`src/rtl/adxl362_pkg.sv`:
```
// Shared constants and types for the ADXL362 SPI register protocol.
// Used by both the responder model and the master-side controller.
`timescale 1ns/1ps
package adxl362_pkg;

  localparam logic [7:0] CMD_READ  = 8'h0B;
  localparam logic [7:0] CMD_WRITE = 8'h0A;

  localparam logic [7:0] ADDR_DEVID     = 8'h00;
  localparam logic [7:0] ADDR_STATUS    = 8'h0B;
  localparam logic [7:0] ADDR_XDATA_L   = 8'h0E;
  localparam logic [7:0] ADDR_XDATA_H   = 8'h0F;
  localparam logic [7:0] ADDR_YDATA_L   = 8'h10;
  localparam logic [7:0] ADDR_YDATA_H   = 8'h11;
  localparam logic [7:0] ADDR_POWER_CTL = 8'h2D;

  typedef enum logic [1:0] {
    ST_IDLE = 2'd0,
    ST_CMD  = 2'd1,
    ST_ADDR = 2'd2,
    ST_DATA = 2'd3
  } spi_state_e;

  typedef enum logic [1:0] {
    MODE_DROP  = 2'd0,
    MODE_READ  = 2'd1,
    MODE_WRITE = 2'd2
  } spi_mode_e;

  // High data byte of a 12-bit sample, sign-extended to 8 bits.
  function automatic logic [7:0] sample_hi(input logic [11:0] s);
    return {{4{s[11]}}, s[11:8]};
  endfunction

endpackage

```
`src/rtl/adxl362_spi_checker.sv`:
```
// Protocol checker for the responder: flags an sclk that runs faster than
// the oversampling front end can follow.
`timescale 1ns/1ps
module adxl362_spi_checker #(
  parameter int CLK_PER_SCLK_MIN = 8
) (
  input logic clk,
  input logic reset,
  input logic sclk_rise,
  input logic active
);

  localparam logic [7:0] GAP_MIN = 8'(CLK_PER_SCLK_MIN - 1);

  logic [7:0] gap_q, gap_d;
  logic       seen_q, seen_d;

  // Cycles since the last synchronized sclk rise, saturating.
  always_comb begin
    seen_d = active & (seen_q | sclk_rise);
    if (sclk_rise) begin
      gap_d = 8'd0;
    end else if (gap_q == 8'hFF) begin
      gap_d = gap_q;
    end else begin
      gap_d = gap_q + 8'd1;
    end
  end

  // Gap counter registers.
  always_ff @(posedge clk) begin
    if (!reset) begin
      gap_q  <= 8'd0;
      seen_q <= 1'b0;
    end else begin
      gap_q  <= gap_d;
      seen_q <= seen_d;
    end
  end

  sclk_period_min: assert property (@(posedge clk) disable iff (!reset)
    (sclk_rise && active && seen_q) |-> (gap_q >= GAP_MIN));

endmodule

```
`src/rtl/adxl362_spi_slave_shifter.sv`:
```
// Oversampled SPI mode-0 front end: pin synchronizers, registered edge
// detect, bit counter and the 8-bit receive/transmit shift registers.
`timescale 1ns/1ps
module spi_slave_shifter (
  input  logic       clk,
  input  logic       reset,
  input  logic       sclk,
  input  logic       ss,
  input  logic       mosi,
  input  logic       tx_load,
  input  logic [7:0] tx_byte,
  output logic [7:0] byte_rx,
  output logic       byte_strobe,
  output logic       ss_fall,
  output logic       ss_rise,
  output logic       sclk_rise,
  output logic       tx_req,
  output logic       active,
  output logic       miso
);

  logic [1:0] sclk_sync_q, sclk_sync_d;
  logic [1:0] ss_sync_q, ss_sync_d;
  logic [1:0] mosi_sync_q, mosi_sync_d;
  logic       sclk_prev_q, sclk_prev_d;
  logic       ss_prev_q, ss_prev_d;
  logic       sclk_rise_q, sclk_rise_d;
  logic       sclk_fall_q, sclk_fall_d;
  logic       ss_fall_q, ss_fall_d;
  logic       ss_rise_q, ss_rise_d;
  logic       active_q, active_d;
  logic [2:0] bit_cnt_q, bit_cnt_d;
  logic [6:0] rx_sh_q, rx_sh_d;
  logic [7:0] tx_sh_q, tx_sh_d;
  logic       miso_q, miso_d;

  // Synchronizers, edge detect, bit counting and shifting.
  always_comb begin
    sclk_sync_d = {sclk_sync_q[0], sclk};
    ss_sync_d   = {ss_sync_q[0], ss};
    mosi_sync_d = {mosi_sync_q[0], mosi};
    sclk_prev_d = sclk_sync_q[1];
    ss_prev_d   = ss_sync_q[1];
    sclk_rise_d = sclk_sync_q[1] & ~sclk_prev_q;
    sclk_fall_d = ~sclk_sync_q[1] & sclk_prev_q;
    // Sync and prev both reset low, so a select already low at reset
    // release produces no fall: a frame cut by reset stays ignored.
    ss_fall_d   = ~ss_sync_q[1] & ss_prev_q;
    ss_rise_d   = ss_sync_q[1] & ~ss_prev_q & active_q;

    if (ss_fall_d) begin
      active_d = 1'b1;
    end else if (ss_sync_q[1] & ~ss_prev_q) begin
      active_d = 1'b0;
    end else begin
      active_d = active_q;
    end

    if (ss_fall_q) begin
      bit_cnt_d = 3'd0;
      rx_sh_d   = 7'd0;
    end else if (sclk_rise_q & active_q) begin
      bit_cnt_d = bit_cnt_q + 3'd1;
      rx_sh_d   = {rx_sh_q[5:0], mosi_sync_q[1]};
    end else begin
      bit_cnt_d = bit_cnt_q;
      rx_sh_d   = rx_sh_q;
    end

    // miso is cleared together with active so it is never 1 while undriven.
    if (!active_d || ss_fall_d) begin
      miso_d  = 1'b0;
      tx_sh_d = 8'd0;
    end else if (sclk_fall_q) begin
      if (tx_load) begin
        miso_d  = tx_byte[7];
        tx_sh_d = {tx_byte[6:0], 1'b0};
      end else begin
        miso_d  = tx_sh_q[7];
        tx_sh_d = {tx_sh_q[6:0], 1'b0};
      end
    end else begin
      miso_d  = miso_q;
      tx_sh_d = tx_sh_q;
    end
  end

  // Front-end registers.
  always_ff @(posedge clk) begin
    if (!reset) begin
      sclk_sync_q <= 2'b00;
      ss_sync_q   <= 2'b00;
      mosi_sync_q <= 2'b00;
      sclk_prev_q <= 1'b0;
      ss_prev_q   <= 1'b0;
      sclk_rise_q <= 1'b0;
      sclk_fall_q <= 1'b0;
      ss_fall_q   <= 1'b0;
      ss_rise_q   <= 1'b0;
      active_q    <= 1'b0;
      bit_cnt_q   <= 3'd0;
      rx_sh_q     <= 7'd0;
      tx_sh_q     <= 8'd0;
      miso_q      <= 1'b0;
    end else begin
      sclk_sync_q <= sclk_sync_d;
      ss_sync_q   <= ss_sync_d;
      mosi_sync_q <= mosi_sync_d;
      sclk_prev_q <= sclk_prev_d;
      ss_prev_q   <= ss_prev_d;
      sclk_rise_q <= sclk_rise_d;
      sclk_fall_q <= sclk_fall_d;
      ss_fall_q   <= ss_fall_d;
      ss_rise_q   <= ss_rise_d;
      active_q    <= active_d;
      bit_cnt_q   <= bit_cnt_d;
      rx_sh_q     <= rx_sh_d;
      tx_sh_q     <= tx_sh_d;
      miso_q      <= miso_d;
    end
  end

  assign byte_rx     = {rx_sh_q, mosi_sync_q[1]};
  assign byte_strobe = sclk_rise_q & active_q & (bit_cnt_q == 3'd7);
  assign tx_req      = sclk_fall_q & active_q & (bit_cnt_q == 3'd0);
  assign ss_fall     = ss_fall_q;
  assign ss_rise     = ss_rise_q;
  assign sclk_rise   = sclk_rise_q;
  assign active      = active_q;
  assign miso        = miso_q;

endmodule

```
`src/rtl/adxl362_spi_responder.sv`:
```
// ADXL362 register-interface emulator on the far end of the SPI link:
// command/address FSM, register file and per-transaction sample snapshot.
`timescale 1ns/1ps
module adxl362_spi_responder
  import adxl362_pkg::*;
#(
  parameter int         CLK_PER_SCLK_MIN = 8,
  parameter logic [7:0] DEVID            = 8'hAD
) (
  input  logic        clk,
  input  logic        reset,
  input  logic        sclk,
  input  logic        ss,
  input  logic        mosi,
  output logic        miso,
  output logic        miso_oe,
  input  logic [11:0] x_in,
  input  logic [11:0] y_in,
  input  logic        sample_valid,
  output logic [7:0]  power_ctl,
  output logic        reg_wr,
  output logic        txn_done
);

  logic [7:0] byte_rx;
  logic       byte_strobe, ss_fall, ss_rise, sclk_rise, tx_req, active;
  logic       tx_load;
  logic [7:0] rd_byte;

  spi_state_e  state_q, state_d;
  spi_mode_e   mode_q, mode_d;
  logic [7:0]  addr_q, addr_d;
  logic [7:0]  power_ctl_q, power_ctl_d;
  logic [11:0] x_hold_q, x_hold_d, y_hold_q, y_hold_d;
  logic [11:0] x_snap_q, x_snap_d, y_snap_q, y_snap_d;
  logic        data_ready_q, data_ready_d;
  logic        rd_hit_q, rd_hit_d;
  logic        reg_wr_q, reg_wr_d;

  spi_slave_shifter u_shifter (
    .clk         (clk),
    .reset       (reset),
    .sclk        (sclk),
    .ss          (ss),
    .mosi        (mosi),
    .tx_load     (tx_load),
    .tx_byte     (rd_byte),
    .byte_rx     (byte_rx),
    .byte_strobe (byte_strobe),
    .ss_fall     (ss_fall),
    .ss_rise     (ss_rise),
    .sclk_rise   (sclk_rise),
    .tx_req      (tx_req),
    .active      (active),
    .miso        (miso)
  );

  adxl362_spi_checker #(
    .CLK_PER_SCLK_MIN (CLK_PER_SCLK_MIN)
  ) u_checker (
    .clk       (clk),
    .reset     (reset),
    .sclk_rise (sclk_rise),
    .active    (active)
  );

  // Register read mux; data registers come from the transaction snapshot.
  always_comb begin
    case (addr_q)
      ADDR_DEVID:     rd_byte = DEVID;
      ADDR_STATUS:    rd_byte = {7'd0, data_ready_q};
      ADDR_XDATA_L:   rd_byte = x_snap_q[7:0];
      ADDR_XDATA_H:   rd_byte = sample_hi(x_snap_q);
      ADDR_YDATA_L:   rd_byte = y_snap_q[7:0];
      ADDR_YDATA_H:   rd_byte = sample_hi(y_snap_q);
      ADDR_POWER_CTL: rd_byte = power_ctl_q;
      default:        rd_byte = 8'h00;
    endcase
  end

  assign tx_load = tx_req & (state_q == ST_DATA) & (mode_q == MODE_READ);

  // Transaction FSM, address counter, register file and sampling.
  always_comb begin
    state_d     = state_q;
    mode_d      = mode_q;
    addr_d      = addr_q;
    power_ctl_d = power_ctl_q;
    x_snap_d    = x_snap_q;
    y_snap_d    = y_snap_q;
    rd_hit_d    = rd_hit_q;
    reg_wr_d    = 1'b0;

    if (sample_valid) begin
      x_hold_d = x_in;
      y_hold_d = y_in;
    end else begin
      x_hold_d = x_hold_q;
      y_hold_d = y_hold_q;
    end

    if (ss_fall) begin
      state_d  = ST_CMD;
      mode_d   = MODE_DROP;
      rd_hit_d = 1'b0;
      x_snap_d = x_hold_d;
      y_snap_d = y_hold_d;
    end else if (ss_rise) begin
      state_d = ST_IDLE;
    end else if (byte_strobe) begin
      case (state_q)
        ST_CMD: begin
          state_d = ST_ADDR;
          if (byte_rx == CMD_READ) begin
            mode_d = MODE_READ;
          end else if (byte_rx == CMD_WRITE) begin
            mode_d = MODE_WRITE;
          end else begin
            mode_d = MODE_DROP;
          end
        end
        ST_ADDR: begin
          state_d = ST_DATA;
          addr_d  = byte_rx;
        end
        ST_DATA: begin
          addr_d = addr_q + 8'd1;
          if (mode_q == MODE_WRITE) begin
            reg_wr_d = 1'b1;
            if (addr_q == ADDR_POWER_CTL) begin
              power_ctl_d = byte_rx;
            end else begin
              power_ctl_d = power_ctl_q;
            end
          end else if ((mode_q == MODE_READ) && (addr_q >= ADDR_XDATA_L) &&
                       (addr_q <= ADDR_YDATA_H)) begin
            rd_hit_d = 1'b1;
          end else begin
            rd_hit_d = rd_hit_q;
          end
        end
        default: state_d = state_q;
      endcase
    end else begin
      state_d = state_q;
    end

    // A new sample beats a clear landing in the same cycle.
    if (sample_valid) begin
      data_ready_d = 1'b1;
    end else if (ss_rise && rd_hit_q) begin
      data_ready_d = 1'b0;
    end else begin
      data_ready_d = data_ready_q;
    end
  end

  // Responder state registers.
  always_ff @(posedge clk) begin
    if (!reset) begin
      state_q      <= ST_IDLE;
      mode_q       <= MODE_DROP;
      addr_q       <= 8'h00;
      power_ctl_q  <= 8'h00;
      x_hold_q     <= 12'h000;
      y_hold_q     <= 12'h000;
      x_snap_q     <= 12'h000;
      y_snap_q     <= 12'h000;
      data_ready_q <= 1'b0;
      rd_hit_q     <= 1'b0;
      reg_wr_q     <= 1'b0;
    end else begin
      state_q      <= state_d;
      mode_q       <= mode_d;
      addr_q       <= addr_d;
      power_ctl_q  <= power_ctl_d;
      x_hold_q     <= x_hold_d;
      y_hold_q     <= y_hold_d;
      x_snap_q     <= x_snap_d;
      y_snap_q     <= y_snap_d;
      data_ready_q <= data_ready_d;
      rd_hit_q     <= rd_hit_d;
      reg_wr_q     <= reg_wr_d;
    end
  end

  assign miso_oe   = active;
  assign txn_done  = ss_rise;
  assign reg_wr    = reg_wr_q;
  assign power_ctl = power_ctl_q;

endmodule

```
`config.mk`:
```
export PLATFORM = ihp-sg13g2
export DESIGN_NAME = adxl362_spi_responder
export DESIGN_NICKNAME = d
export VERILOG_FILES = /design/src/rtl/adxl362_pkg.sv /design/src/rtl/adxl362_spi_checker.sv /design/src/rtl/adxl362_spi_slave_shifter.sv /design/src/rtl/adxl362_spi_responder.sv
export SDC_FILE = /design/constraint.sdc
export NUM_CORES = 1
export LEC_CHECK = 0
export BUFFER_PORTS_ARGS = -buffer_cell sg13g2_buf_2
export CAP_MARGIN = 20
export CORE_ASPECT_RATIO = 1.4
export CORE_MARGIN = 17
export CORE_UTILIZATION = 54
export DETAILED_ROUTE_END_ITERATION = 10
export GPL_TIMING_DRIVEN = 0
export PLACE_DENSITY = 0.88
export SLEW_MARGIN = 20
export SYNTH_ARGS = -nofsm -noshare
export SYNTH_HDL_FRONTEND = slang
export SYNTH_HIERARCHICAL = 1
export SYNTH_SLANG_ARGS = --single-unit
```
`constraint.sdc`:
```
create_clock -name clk -period 1.4 [get_ports clk]
set_clock_uncertainty 0.1 [all_clocks]
set_input_delay 0.28 -clock clk [delete_from_list [all_inputs] [get_ports clk]]
set_output_delay 0.28 -clock clk [all_outputs]
set_load 0.05 [all_outputs]
```
# --- Word-level counts from Yosys, hierarchy flattened ---
# Index checks and enable logic that the tools add are counted.
totals:
  out_inout_bits: 12
  register_bits: 103
  wordCells: 104
classes:
  mux: 17
  add_sub_neg: 2
  order_cmp: 2
  reduce_logical: 22
  bitwise_logic: 21
  eq_ne: 14
ops:
  columns: ["operator", "n"]
  rows:
  - ["$pmux 8 s7", 1]
  - ["$eq 8x4->1 const B", 5]
  - ["$mux 12", 2]
  - ["$eq 8x5->1 const B", 2]
  - ["$pmux 8 s2", 1]
  - ["$and 1x1->1", 11]
  - ["$not 1->1", 10]
  - ["$mux 1", 9]
  - ["$add 8x1->8 const B", 1]
  - ["$eq 8x6->1 const B", 1]
  - ["$ge 8x4->1 const B", 1]
  - ["$le 8x5->1 const B", 1]
  - ["$logic_not 8->1", 1]
  - ["$mux 8", 1]
  - ["$eq 2x2->1 const B", 3]
  - ["$reduce_and 6->1", 1]
  - ["$reduce_bool 2->1", 3]
  - ["$reduce_and 5->1", 1]
  - ["$reduce_or 5->1", 1]
  - ["$eq 2x1->1 const B", 2]
  - ["$mux 2", 2]
  - ["$pmux 2 s2", 1]
  - ["$reduce_and 2->1", 2]
  - ["$reduce_and 4->1", 1]
  - ["other kinds (11)", 14]

# --- Depth between registers and ports, before layout ---
# Gate-level depths: netlist of run 1.
depth:
  depth_word: 7
  mapped_depth: 9
  ltp_nobuf: 7

# --- Hierarchy ---
# Netlist of run 1, hierarchy kept.
by_module_without_submodules:
  columns: ["module", "n_inst", "seq_area_each_um2", "cells_each", "area_each_um2"]
  rows:
  - ["adxl362_spi_responder", 1, 3478.2, 404, 6674.8]
  - ["spi_slave_shifter", 1, 1518.7, 129, 2464.0]

# --- Worst setup path before layout of run 1 ---
# OpenSTA, ideal clock, no wires.
synth_path:
  kind: "reg-to-reg"
  from: "reg u_shifter.active_q (netlist: u_shifter/active)"
  to: "reg power_ctl_q[3] (netlist: power_ctl[3])"
  path_stages_with_launch: 9
  setup_slack_ps: -182
  t_required_ps: 1174
  arrival_time_ps: 1356
  cell_sequence: "dfrbpq_1 buf_8 nand4_1 nor2_1 nand2b_2 or4_1 buf_1 o21ai_1 a21oi_1"
synth_via:
  elab_chain_cells: 3
synth_lines:
  columns: ["item", "line_no", "source"]
  rows:
  - ["start, declared", "adxl362_spi_slave_shifter.sv:31", "logic active_q, active_d;"]
  - ["start signal, assigned", "adxl362_spi_slave_shifter.sv:115", "active_q <= active_d;"]
  - ["$and 1x1->1 (2 in series)", "adxl362_spi_slave_shifter.sv:124", "assign byte_strobe = sclk_rise_q & active_q & (bit_cnt_q == 3'd7);"]
  - ["net byte_strobe", "adxl362_spi_responder.sv:26", "logic byte_strobe, ss_fall, ss_rise, sclk_rise, tx_req, active;"]
  - ["$reduce_and 6->1 (no source line)", null, null]
  - ["end signal, assigned", "adxl362_spi_responder.sv:176", "power_ctl_q <= power_ctl_d;"]
  - ["end, declared", "adxl362_spi_responder.sv:33", "logic [7:0] power_ctl_q, power_ctl_d;"]
# The timed path passes the listed nets, and every way through them passes these cells.
# A chain may end at the register's enable or synchronous reset.

# --- Final worst setup path of run 1 ---
layout_path:
  from: "reg addr_q[3]"
  to: "reg u_shifter.tx_sh_q[6]"
layout_via:
  elab_chain_cells: 3
layout_lines:
  columns: ["item", "line_no", "source"]
  rows:
  - ["start, declared", "adxl362_spi_responder.sv:32", "logic [7:0] addr_q, addr_d;"]
  - ["start signal, assigned", "adxl362_spi_responder.sv:175", "addr_q <= addr_d;"]
  - ["$eq 8x6->1 (tied with other cells)", "adxl362_spi_responder.sv:69", "case (addr_q)"]
  - ["$pmux 8 s7 (*)", "adxl362_spi_responder.sv:69", null]
  - ["net rd_byte[5]", "adxl362_spi_responder.sv:28", "logic [7:0] rd_byte;"]
  - ["$mux 8 (*)", "adxl362_spi_slave_shifter.sv:75", "if (tx_load) begin"]
  - ["end signal, assigned", "adxl362_spi_slave_shifter.sv:118", "tx_sh_q <= tx_sh_d;"]
  - ["end, declared", "adxl362_spi_slave_shifter.sv:34", "logic [7:0] tx_sh_q, tx_sh_d;"]
# The timed path passes the listed nets; every way through them passes the cells marked *.

==> flow_summary.json, run 1 <==
{
  "run_status": "finished with violations",
  "failed_checks": "max-fanout violations, negative setup slack",
  "avgViaCountPerCell": 6.63,
  "hold_slack_ps": 32.5,
  "post-route-drc-count": 0,
  "row_count": 40,
  "synth.cell_area_um2": 9140,
  "clock_power_share_pct": 38.4,
  "yosys_register_bits": 102,
  "antenna_cells": 0,
  "count_of_routing_violations_after_the_opening_detailed_route_iteration": 565,
  "clkTransAtPathRegs_ps": 30,
  "metal3WireLength_um": 7890,
  "static_leakage_nw": 383,
  "switchingPower_mw": 1.08,
  "cellPowerDensity_nw_per_um2": 580,
  "seqPwrFrac_pct": 58.1,
  "worst_path_largest_cell_delay_ps": 220,
  "postSynthCellCount": 533,
  "port_buffers": 40,
  "register_area_um2": 5020,
  "n_fill_cell": 641,
  "crit_chain": "buf_8 > buf_16 > nand3_1 > nor3_2 > buf_2 > nand2_1 > nand3_1 > mux2_1 > nor2_1 > nor3_1",
  "tap_cells": 0,
  "die_area_um2": 27100,
  "final_period_minus_worst_setup_slack_ps": 1510,
  "synth_area_per_cell_um2": 17.1,
  "final_antenna_net_count": 0,
  "use_metal2_pct": 27.5,
  "globalRoutemetal4Util_pct": 2.19,
  "cts_tree": "done",
  "global_route_wire_length_before_repair_um": 31000,
  "totalWireLength_um": 23300,
  "proportion_of_total_power_due_to_net_switching_pct": 15.4,
  "vias_in_the_first_global_route": 4603,
  "drt-metal2-wl_um": 11200,
  "yosys.area_share.simple_pct": 21.3,
  "dpl.hpwl_um": 13300,
  "netlist-cell-type-count": 32,
  "wl_metal4_um": 4020,
  "synth.area.top_cells": "dfrbpq_1 (55%), mux2_1 (7.3%), a21oi_1 (5.7%), nand2_1 (4.5%), nor2_1 (4.1%)",
  "dr_total_vias": 5142,
  "final_min_period_over_clock_period_pct": 108,
  "finalCoreUtilization_pct": 72.7,
  "worstPathMaxFanout": 8,
  "power.share.combinational_pct": 3.5,
  "worst-path-buf-inv": 3,
  "r2r_setup_slack_ps": -110,
  "clock-sinks": 102,
  "syn2layout_area_growth_pct": 31.7,
  "total_track_usage_pct": 10.3,
  "muxShareOfSynthArea_pct": 7.35,
  "design.portCount": 42,
  "data_required_time_of_the_worst_path_ps": 1460,
  "timing.final.max_slew_violations": 0,
  "htree_depth": 4,
  "cap_violations": 0,
  "drt-wirelength-per-cell_um": 30.0,
  "finalHoldViolCount": 0,
  "worst_setup_path_end_kind": "flip-flop",
  "worst_hold_path_type": "in -> reg",
  "start_util_pct": 55.2,
  "vdd.ir_drop.worst_uv": 6430,
  "tightest_pin_transition_ps": 332,
  "clockRootBuffer": "buf_8",
  "clk_latency_ps": 300,
  "worstReg2RegEnd": "u_shifter/tx_sh_q[6]",
  "timing.setup.critical_path_class": "reg -> reg",
  "drt_first_pass_iters": 5,
  "worst_path_most_repeated_cell": "nand3_1",
  "worstSetupEndpoint": "u_shifter/tx_sh_q[6]",
  "r2r-start": "addr_q[3]",
  "yosys_warnings": 4,
  "cp-start-kind": "flip-flop",
  "standard_cell_with_the_maximum_stage_delay_on_the_critical_path": "dfrbpq_2",
  "area_share_of_xor_xnor_cells_in_the_synthesized_design_pct": 0.635,
  "placement.cell_area_um2": 10400,
  "synth-compound-area-share_pct": 9.63,
  "fanout_violations": 1,
  "gp_weighted_congestion": 0.490,
  "gr-usage-metal3_pct": 13.0,
  "share_of_the_yosys_chip_area_belonging_to_registers_pct": 54.7,
  "synthFlopType": "dfrbpq_1",
  "fraction_of_final_layout_cells_with_drive_strength_greater_than_1_pct": 18.5,
  "timing.final.ws_setup_ps": -112,
  "grt-ovfl-total": 0,
  "die_h_um": 188,
  "critPathTopFamily": "simple AND/OR/NAND/NOR gates",
  "nNetsFinal": 792,
  "rsz0062_at_grt": "yes",
  "core_region_area_um2": 16500,
  "startpoint": "addr_q[3]",
  "antenna_found_initial": 0,
  "grt_start_max_net_pins": 17,
  "layout.cells.most_common_list": "tiehi (102), dfrbpq_1 (89), buf_1 (67)",
  "synth_largest_type_area_fraction_pct": 54.7,
  "number_of_buffers_inserted_by_hold_repair_at_cts": 0,
  "power_report.internal_total_mw": 5.90,
  "die-width_um": 144,
  "maxSlewHeadroom_pct": 86.7,
  "combinational_family_with_the_most_area_after_synthesis": "simple AND/OR/NAND/NOR gates",
  "cts_buffer_depth": 2,
  "fmaxAchievable_ghz": 0.661,
  "multi_input_area_um2": 3670,
  "cp.depth": 10,
  "final_cell_area_um2": 12000,
  "synth.largest_area_cell": "dfrbpq_1",
  "setup_viol_count_final": 14,
  "cts_inserted_buffers": 17,
  "mostFrequentLayoutCell": "tiehi",
  "reg2regPathDepth": 10,
  "grt_most_used_layer": "Metal2",
  "critical_path_arrival_ps": 1570,
  "post-place-ws_ps": -311
}
[final cells by class]
cell class | count | area share [%]
inverters | 39 | 1.78
multi-input cells | 355 | 30.5
plain buffers | 31 | 3.21
flip-flops and latches | 102 | 41.7
clock inverters | 10 | 0.452
clock buffers | 22 | 6.53
tie cells | 102 | 6.15
repair buffers | 114 | 9.68
[cells in the mapped netlist (11+ instances only)]
cell / instances
buf_1: 17
nand2b_1: 12
inv_1: 38
and2_1: 17
nor3_1: 14
buf_2: 11
o21ai_1: 28
nand3_1: 22
mux2_1: 37
nor2_1: 51
dfrbpq_1: 102
a21oi_1: 57
nand2_1: 57
[cells by family after synthesis]
kind of cell           Yosys count
flip-flops                     102
multiplexers                    37
AND/OR/NAND/NOR                219
AO/OA/AOI/OAI                   95
other                            2
XOR/XNOR                         4
buffers and inverters           74
[through the flow]
step	TNS (ps)	instances	power, mW
after floorplan	-2.49	633	4.23
final	-550	775	6.98
after global routing	-1720	775	7.11
after CTS	0	753	6.94
after detailed placement	-3230	701	4.30
after global placement	-520	673	4.28
[worst register-to-register path: stages, from the launching register on]
cell and delay, ps:
dfrbpq_2 220, buf_8 90, buf_16 70, nand3_1 140, nor3_2 160, buf_2 140
nand2_1 100, nand3_1 90, mux2_1 110, nor2_1 40, nor3_1 100
[worst min path at each step]
| stage | slack [ps] | from | endpoint | depth (start not counted) |
|---|---|---|---|---|
| after floorplan | 130 | u_shifter/sclk_sync_q[1] | u_shifter/sclk_fall_q | 1 |
| after global placement | 140 | u_shifter/sclk_sync_q[1] | u_shifter/sclk_fall_q | 1 |
| after detailed placement | 140 | u_shifter/sclk_sync_q[1] | u_shifter/sclk_fall_q | 1 |
| after CTS | 10 | ss | u_shifter/ss_sync_q[0] | 2 |
| after global routing | 4 | mosi | u_shifter/mosi_sync_q[0] | 2 |
| final | 30 | mosi | u_shifter/mosi_sync_q[0] | 2 |
[metal layers]
| layer | share of wire, % | up-vias |
|---|---|---|
| Metal4 | 17 | 20 |
| Metal2 | 48 | 2344 |
| Metal3 | 34 | 519 |
| Metal5 | 0.65 | - |
| Metal1 | - | 2259 |
[sequential cells by signal (all words and copies together), names as in the netlist, 2 cells and up]
signal / count
mode_q: 2
u_shifter/ss_sync_q: 2
y_hold_q: 12
u_shifter/mosi_sync_q: 2
state_q: 2
x_hold_q: 12
x_snap_q: 12
u_shifter/tx_sh_q: 7
u_shifter/sclk_sync_q: 2
power_ctl: 8
addr_q: 8
y_snap_q: 12
u_shifter/rx_sh_q: 7
u_shifter/bit_cnt_q: 3
[power groups by stage]
stage,clock network (mW),logic [mW],registers (mW)
6_report,2.68,0.243,4.05
4_1_cts,2.67,0.221,4.05
5_1_grt,2.79,0.269,4.06
3_3_place_gp,0,0.200,4.08
2_1_floorplan,0,0.147,4.08
3_5_place_dp,0,0.217,4.09
[what timing repair did]
item	in CTS	in global routing
pin swaps	17	34
resized for setup	44	37
setup buffers	23	24
endpoints found under the setup margin	22	40
Power figures use the tool's default switching activity.
==> run 2: changes to the inputs <==
--- a/config.mk
+++ b/config.mk
@@ -5,14 +5,15 @@
 export SDC_FILE = /design/constraint.sdc
 export NUM_CORES = 1
 export LEC_CHECK = 0
+export ABC_AREA = 1
 export BUFFER_PORTS_ARGS = -buffer_cell sg13g2_buf_2
 export CAP_MARGIN = 20
 export CORE_ASPECT_RATIO = 1.4
 export CORE_MARGIN = 17
-export CORE_UTILIZATION = 54
+export CORE_UTILIZATION = 53
 export DETAILED_ROUTE_END_ITERATION = 10
 export GPL_TIMING_DRIVEN = 0
-export PLACE_DENSITY = 0.88
+export PLACE_DENSITY = 0.87
 export SLEW_MARGIN = 20
 export SYNTH_ARGS = -nofsm -noshare
 export SYNTH_HDL_FRONTEND = slang
==> run 2 against run 1 <==
  * The run still ends with max-fanout violations, negative setup slack unresolved
  * Final cell count is 0.39% higher
  * Sequential share of layout area grew 2.3 points
  * Clock power about the same
  * First-iteration DRC count down 16%
  * Utilization fell by 3.6 points
  * Fmax up 3.7%
  * Register-to-register slack improved by 50 ps
==> flow_summary.json, run 2 <==
{
  "vdd.ir_drop.worst_uv": 7780,
  "seqPwrFrac_pct": 58.4,
  "cp-start-kind": "flip-flop",
  "metal3WireLength_um": 6250,
  "synth.cell_area_um2": 8930,
  "row_count": 40,
  "register_area_um2": 5020,
  "fmaxAchievable_ghz": 0.686,
  "cts_buffer_depth": 2,
  "clock-sinks": 102,
  "final_antenna_net_count": 0,
  "grt-ovfl-total": 0,
  "cellPowerDensity_nw_per_um2": 610,
  "data_required_time_of_the_worst_path_ps": 1480,
  "cts_inserted_buffers": 17,
  "standard_cell_with_the_maximum_stage_delay_on_the_critical_path": "dfrbpq_1",
  "final-instance-count-excl-fill": 778,
  "antenna_found_initial": 0,
  "crit_chain": "nor2_1 > inv_2 > nor3_2 > buf_2 > nand2_2 > nand2_2 > a21oi_2 > nand3_1 > nand3_1 > o21ai_1 > nor2b_2",
  "dpl.hpwl_um": 13400,
  "worst-path-buf-inv": 2,
  "cap_violations": 0,
  "htree_depth": 4,
  "start_util_pct": 54.2,
  "final_min_period_over_clock_period_pct": 104,
  "power.share.combinational_pct": 3.4,
  "proportion_of_total_power_due_to_net_switching_pct": 15.2,
  "die_area_um2": 27000,
  "clockRootBuffer": "buf_8",
  "vias_in_the_first_global_route": 4268,
  "placement.cell_area_um2": 10200,
  "synth.largest_area_cell": "dfrbpq_1",
  "dr_total_vias": 4568,
  "critPathTopFamily": "simple AND/OR/NAND/NOR gates",
  "worst_hold_path_type": "in -> reg",
  "antenna_cells": 0,
  "core_region_area_um2": 16500,
  "rsz0062_at_grt": "yes",
  "switchingPower_mw": 1.06,
  "power_report.internal_total_mw": 5.89,
  "netlist-cell-type-count": 32,
  "placed_cells_incl_taps": 723,
  "wl_metal4_um": 2470,
  "total_track_usage_pct": 9.46,
  "synth.area.top_cells": "dfrbpq_1 (56%), nor2_1 (7.3%), inv_1 (5.4%), nand2_1 (4.2%), a22oi_1 (4.0%)",
  "run_status": "finished with violations",
  "drt_first_pass_iters": 5,
  "cts_tree": "done",
  "synthFlopType": "dfrbpq_1",
  "worst_path_largest_cell_delay_ps": 220,
  "maxSlewHeadroom_pct": 89.7,
  "synth_area_per_cell_um2": 15.9,
  "tightest_pin_transition_ps": 259,
  "critical_path_arrival_ps": 1530,
  "avgViaCountPerCell": 5.87,
  "nNetsFinal": 795,
  "failed_checks": "max-fanout violations, negative setup slack",
  "global_route_wire_length_before_repair_um": 28600,
  "clk_latency_ps": 300,
  "drt-wirelength-per-cell_um": 24.8,
  "clock_power_share_pct": 38.1,
  "number_of_buffers_inserted_by_hold_repair_at_cts": 0,
  "worstPathMaxFanout": 5,
  "yosys_register_bits": 102,
  "timing.final.ws_setup_ps": -57.3,
  "fanout_violations": 1,
  "multi_input_area_um2": 3270,
  "mostFrequentLayoutCell": "tiehi",
  "setup_viol_count_final": 5,
  "syn2layout_area_growth_pct": 27.6,
  "postSynthCellCount": 562,
  "tap_cells": 0,
  "port_buffers": 40,
  "post-route-drc-count": 0,
  "share_of_the_yosys_chip_area_belonging_to_registers_pct": 56.0,
  "totalWireLength_um": 19300,
  "fraction_of_final_layout_cells_with_drive_strength_greater_than_1_pct": 20.2,
  "post-synth-top-count-cell": "dfrbpq_1",
  "yosys_warnings": 4,
  "die-width_um": 144,
  "timing.setup.critical_path_class": "reg -> reg",
  "synth_largest_type_area_fraction_pct": 56.0,
  "finalHoldViolCount": 0,
  "count_of_routing_violations_after_the_opening_detailed_route_iteration": 473,
  "layout.cells.most_common_list": "tiehi (102), inv_1 (93), dfrbpq_1 (92)",
  "clkTransAtPathRegs_ps": 30,
  "timing.final.max_slew_violations": 0,
  "worst_setup_path_end_kind": "flip-flop",
  "final_period_minus_worst_setup_slack_ps": 1460,
  "netlist_top_cells_count": "dfrbpq_1 (102), nor2_1 (90), inv_1 (89)",
  "die_h_um": 188,
  "static_leakage_nw": 400,
  "grt_start_max_net_pins": 17,
  "final_cell_area_um2": 11400,
  "design.portCount": 42,
  "drt-metal2-wl_um": 10500,
  "gp_weighted_congestion": 0.483,
  "n_fill_cell": 695
}
==> run 2: cell count changes after synthesis, sizes merged, moves of 5 or more <==
cell / before / now
mux2: 37 / 6
buf: 35 / 19
nor2b: 6 / 11
and2: 17 / 2
nor3: 18 / 35
inv: 39 / 97
nor2: 51 / 101
a22oi: 10 / 33
nand3: 22 / 14
a21oi: 57 / 34
o21ai: 28 / 21
==> run 2: what timing repair did <==
| action | CTS | global route |
|---|---|---|
| resized for setup | 16 | 39 |
| pin swaps | 9 | 20 |
| setup buffers | 15 | 8 |
| setup endpoints to repair | 28 | 24 |
==> run 2: logic make-up after synthesis <==
family                 count (synthesis)  share of synthesized area [%]
AOI/OAI and AO/OA                     92                           10.4
buffers and inverters                116                           8.62
DFF                                  102                           56.0
muxes                                  6                           1.22
other                                  2                          0.163
and+or+nand+nor                      244                           23.7
==> run 2: path summary, 6_finish.rpt <==
path	from	cells after the start	slack, ps	endpoint
hold / removal	ss	3	30	u_shifter/ss_sync_q[0]
hold reg to reg	u_shifter/sclk_sync_q[1]	1	150	u_shifter/sclk_fall_q
setup / recovery	addr_q[2]	11	-60	u_shifter/tx_sh_q[1]
setup reg to reg	addr_q[2]	11	-60	u_shifter/tx_sh_q[1]
==> run 2: worst min-delay path, delay by kind of cell <==
family                 cells  cell delay, ps
buffers and inverters      2              80
and+or+nand+nor            1              30
==> run 2: layer usage <==
metal	up-vias	track usage (%)	share of wire (%)
Metal1	2227	-	-
Metal2	2001	26.7	54
Metal3	326	11.3	32
Metal4	14	1.24	13
Metal5	-	0	0.25
==> run 2: per-stage QoR <==
stage	hold slack (ps)	power [mW]	setup WS, ps	TNS (ps)	utilization, %
3_5_place_dp	143	4.32	-268	-5900	61.7
3_3_place_gp	140	4.29	-140	-1300	60.8
6_report	28.3	6.95	-57.3	-105	69.2
5_1_grt	11.0	7.12	-122	-688	69.2
4_1_cts	10.6	6.96	4.42	0	68.0
2_1_floorplan	131	4.23	58.7	0	-
==> run 2: cell type report <==
type	count	share of cell area (%)
Clock inverter	10	0.478
Multi-Input combinational cell	342	28.7
Inverter	97	5.11
Timing Repair Buffer	84	6.42
Buffer	19	1.89
Sequential cell	102	44.0
Tie cell	102	6.50
Clock buffer	22	6.89
==> run 2: power groups by stage <==
stage	sequential, mW	combinational (mW)	clock, mW
finish	4.06	0.238	2.65
global route	4.06	0.264	2.79
CTS	4.06	0.226	2.67
detailed placement	4.10	0.220	0
global placement	4.09	0.199	0
floorplan	4.09	0.142	0
==> run 3: changes to the inputs <==
--- a/config.mk
+++ b/config.mk
@@ -17,5 +17,4 @@
 export SLEW_MARGIN = 20
 export SYNTH_ARGS = -nofsm -noshare
 export SYNTH_HDL_FRONTEND = slang
-export SYNTH_HIERARCHICAL = 1
 export SYNTH_SLANG_ARGS = --single-unit
==> constraint.sdc (replaced) <==
create_clock -name clk -period 1.4 [get_ports clk]
set_clock_uncertainty 0.1 [all_clocks]
set_input_delay 0.28 -clock clk [delete_from_list [all_inputs] [get_ports clk]]
set_output_delay 0.28 -clock clk [all_outputs]
set_load 0.02 [all_outputs]
==> run 3 against run 2 <==
  * Sequential power hardly changed
  * Largest power group unchanged
  * Worst hold slack better by 2.5 ps
  * The run ends with max-fanout violations unresolved
  * Die area is 0.77% higher
  * Register-to-register slack better by 110 ps
  * Area after synthesis is 0.98% higher
  * Total power is 1.3% lower
  * Critical endpoint is now power_ctl[1]
==> flow_summary.json, run 3 <==
{
  "cellPowerDensity_nw_per_um2": 608,
  "totalWireLength_um": 17700,
  "r2r-start": "u_shifter.active",
  "yosys_register_bits": 102,
  "yosys_warnings": 1,
  "cts_inserted_buffers": 17,
  "clock_power_share_pct": 37.6,
  "row_count": 40,
  "vias_in_the_first_global_route": 4211,
  "fraction_of_final_layout_cells_with_drive_strength_greater_than_1_pct": 13.7,
  "core_region_area_um2": 16600,
  "cts_buffer_depth": 2,
  "start_util_pct": 54.2,
  "timing.final.max_slew_violations": 0,
  "avgViaCountPerCell": 5.52,
  "synth.area.top_cells": "dfrbpq_1 (55%), nor2_1 (8.2%), nand2_1 (7.1%), inv_1 (5.2%), a22oi_1 (3.1%)",
  "setup_viol_count_final": 0,
  "synthFlopType": "dfrbpq_1",
  "grt_start_max_net_pins": 17,
  "maxSlewHeadroom_pct": 89.9,
  "register_area_um2": 5000,
  "reg2regPathDepth": 12,
  "drt-wirelength-per-cell_um": 22.5,
  "antenna_found_initial": 0,
  "htree_depth": 4,
  "synth.largest_area_cell": "dfrbpq_1",
  "seqPwrFrac_pct": 59.2,
  "cap_violations": 0,
  "dr_total_vias": 4344,
  "min_path_cells": 3,
  "total_track_usage_pct": 8.98,
  "die_area_um2": 27200,
  "clk_latency_ps": 300,
  "multi_input_area_um2": 3320,
  "design.portCount": 42,
  "power.share.combinational_pct": 3.3,
  "final_min_period_over_clock_period_pct": 96.4,
  "global_route_wire_length_before_repair_um": 27400,
  "antenna_cells": 0,
  "count_of_routing_violations_after_the_opening_detailed_route_iteration": 266,
  "worst_setup_path_end_kind": "flip-flop",
  "netlist_top_cells_count": "dfrbpq_1 (102), nor2_1 (102), nand2_1 (88)",
  "power_report.internal_total_mw": 5.85,
  "worstHoldEndpoint": "u_shifter.sclk_sync_q[0]",
  "number_of_buffers_inserted_by_hold_repair_at_cts": 0,
  "share_of_the_yosys_chip_area_belonging_to_registers_pct": 55.4,
  "cp-start-kind": "flip-flop",
  "critical_path_arrival_ps": 1410,
  "tap_cells": 0,
  "synth.cell_area_um2": 9020,
  "postSynthCellCount": 585,
  "fanout_violations": 1,
  "nNetsFinal": 809,
  "synth_area_per_cell_um2": 15.4,
  "failed_checks": "max-fanout violations",
  "grt-ovfl-total": 0,
  "clock-sinks": 102,
  "cts_tree": "done",
  "hold_path_startpoint": "sclk",
  "fmaxAchievable_ghz": 0.741,
  "n_fill_cell": 788,
  "final_cell_area_um2": 11300,
  "dpl.hpwl_um": 13200,
  "p_total_mw": 6.86,
  "vdd.ir_drop.worst_uv": 8650,
  "clkTransAtPathRegs_ps": 30,
  "final_antenna_net_count": 0,
  "layout.cells.most_common_list": "tiehi (102), dfrbpq_1 (98), nor2_1 (95)",
  "worst_hold_path_type": "in -> reg",
  "finalHoldViolCount": 0,
  "die_h_um": 188,
  "syn2layout_area_growth_pct": 25.1,
  "timing.setup.critical_path_class": "reg -> reg",
  "port_buffers": 39,
  "post-route-drc-count": 0,
  "synth_largest_type_area_fraction_pct": 55.4,
  "final_period_minus_worst_setup_slack_ps": 1350,
  "static_leakage_nw": 403,
  "worstPathMaxFanout": 8,
  "worstReg2RegEnd": "power_ctl[1]",
  "tightest_pin_transition_ps": 254,
  "run_status": "finished with violations",
  "netlist-cell-type-count": 28,
  "proportion_of_total_power_due_to_net_switching_pct": 14.8,
  "placement.cell_area_um2": 10200,
  "data_required_time_of_the_worst_path_ps": 1460,
  "mostFrequentLayoutCell": "tiehi",
  "rsz0062_at_grt": "yes",
  "drt_first_pass_iters": 4,
  "switchingPower_mw": 1.01,
  "clockRootBuffer": "buf_8",
  "r2r_setup_slack_ps": 50,
  "die-width_um": 144,
  "gp_weighted_congestion": 0.487
}
[run 3: through the flow]
stage                     setup WS [ps]  cells  setup TNS, ps  util (%)  hold slack, ps
after floorplan                    62.2    686              0         -             131
after global placement            -51.8    725           -445      60.8             139
after detailed placement           -351    745          -8010      61.7             146
after CTS                          2.80    781              0      67.2            11.3
after global routing              -13.1    787          -22.1      67.9            16.2
final                              50.1    787              0      67.9            30.9
[run 3: timing repair]
action	in CTS	in global routing
pin swaps	4	9
setup buffers	11	9
setup endpoints to repair	29	28
gates resized for setup	16	18
[run 3: worst max-delay path by stage]
stage,startpoint,endpoint,slack (ps)
floorplan,u_shifter.active,power_ctl[0],60
global placement,u_shifter.active,power_ctl[2],-50
detailed placement,u_shifter.active,power_ctl[5],-350
CTS,u_shifter.sclk_fall_q,u_shifter.tx_sh_q[2],3
global route,u_shifter.active,power_ctl[1],-10
finish,u_shifter.active,power_ctl[1],50
[run 3: worst max-delay path, cell delays in order, from the launching register on]
cell	delay, ps
dfrbpq_2	210
nand2_2	70
nor2_2	120
nand2_2	100
inv_4	40
nand3_1	90
buf_4	110
nor2_2	60
nand2_2	70
buf_8	100
inv_8	30
nor2_2	30
nor3_2	80
[run 3: cell type report]
cell class                      instances  area share [%]
Buffer                                 21            1.74
Clock buffer                           17            6.64
Clock inverter                         10           0.483
Inverter                               88            4.44
Multi-Input combinational cell        369            29.4
Sequential cell                       102            44.4
Tie cell                              102            6.56
Timing Repair Buffer                   78            6.35
[run 3: cell families after synthesis]
| logic type | count (synthesis) | synth area share (%) |
|---|---|---|
| XOR/XNOR | 1 | 0.161 |
| flip-flops | 102 | 55.4 |
| AO/OA/AOI/OAI | 78 | 8.68 |
| multiplexers | 10 | 2.01 |
| AND/OR/NAND/NOR | 280 | 25.4 |
| other | 1 | 0.0805 |
| buffers and inverters | 113 | 8.23 |
[run 3: metal layers]
metal	vias up	global-route usage, %	share of wire (%)	wire [um]
Metal1	2249	-	-	-
Metal2	1900	24.8	55	9690
Metal3	195	12.3	38	6740
Metal4	0	0.556	7.2	1280
Metal5	-	0	0	0
[run 3: power by group through the flow]
stage / clock network [mW] / registers, mW / logic [mW]
2_1_floorplan: 0 / 4.09 / 0.134
3_3_place_gp: 0 / 4.09 / 0.188
3_5_place_dp: 0 / 4.09 / 0.208
4_1_cts: 2.61 / 4.06 / 0.213
5_1_grt: 2.73 / 4.06 / 0.251
6_report: 2.58 / 4.06 / 0.223
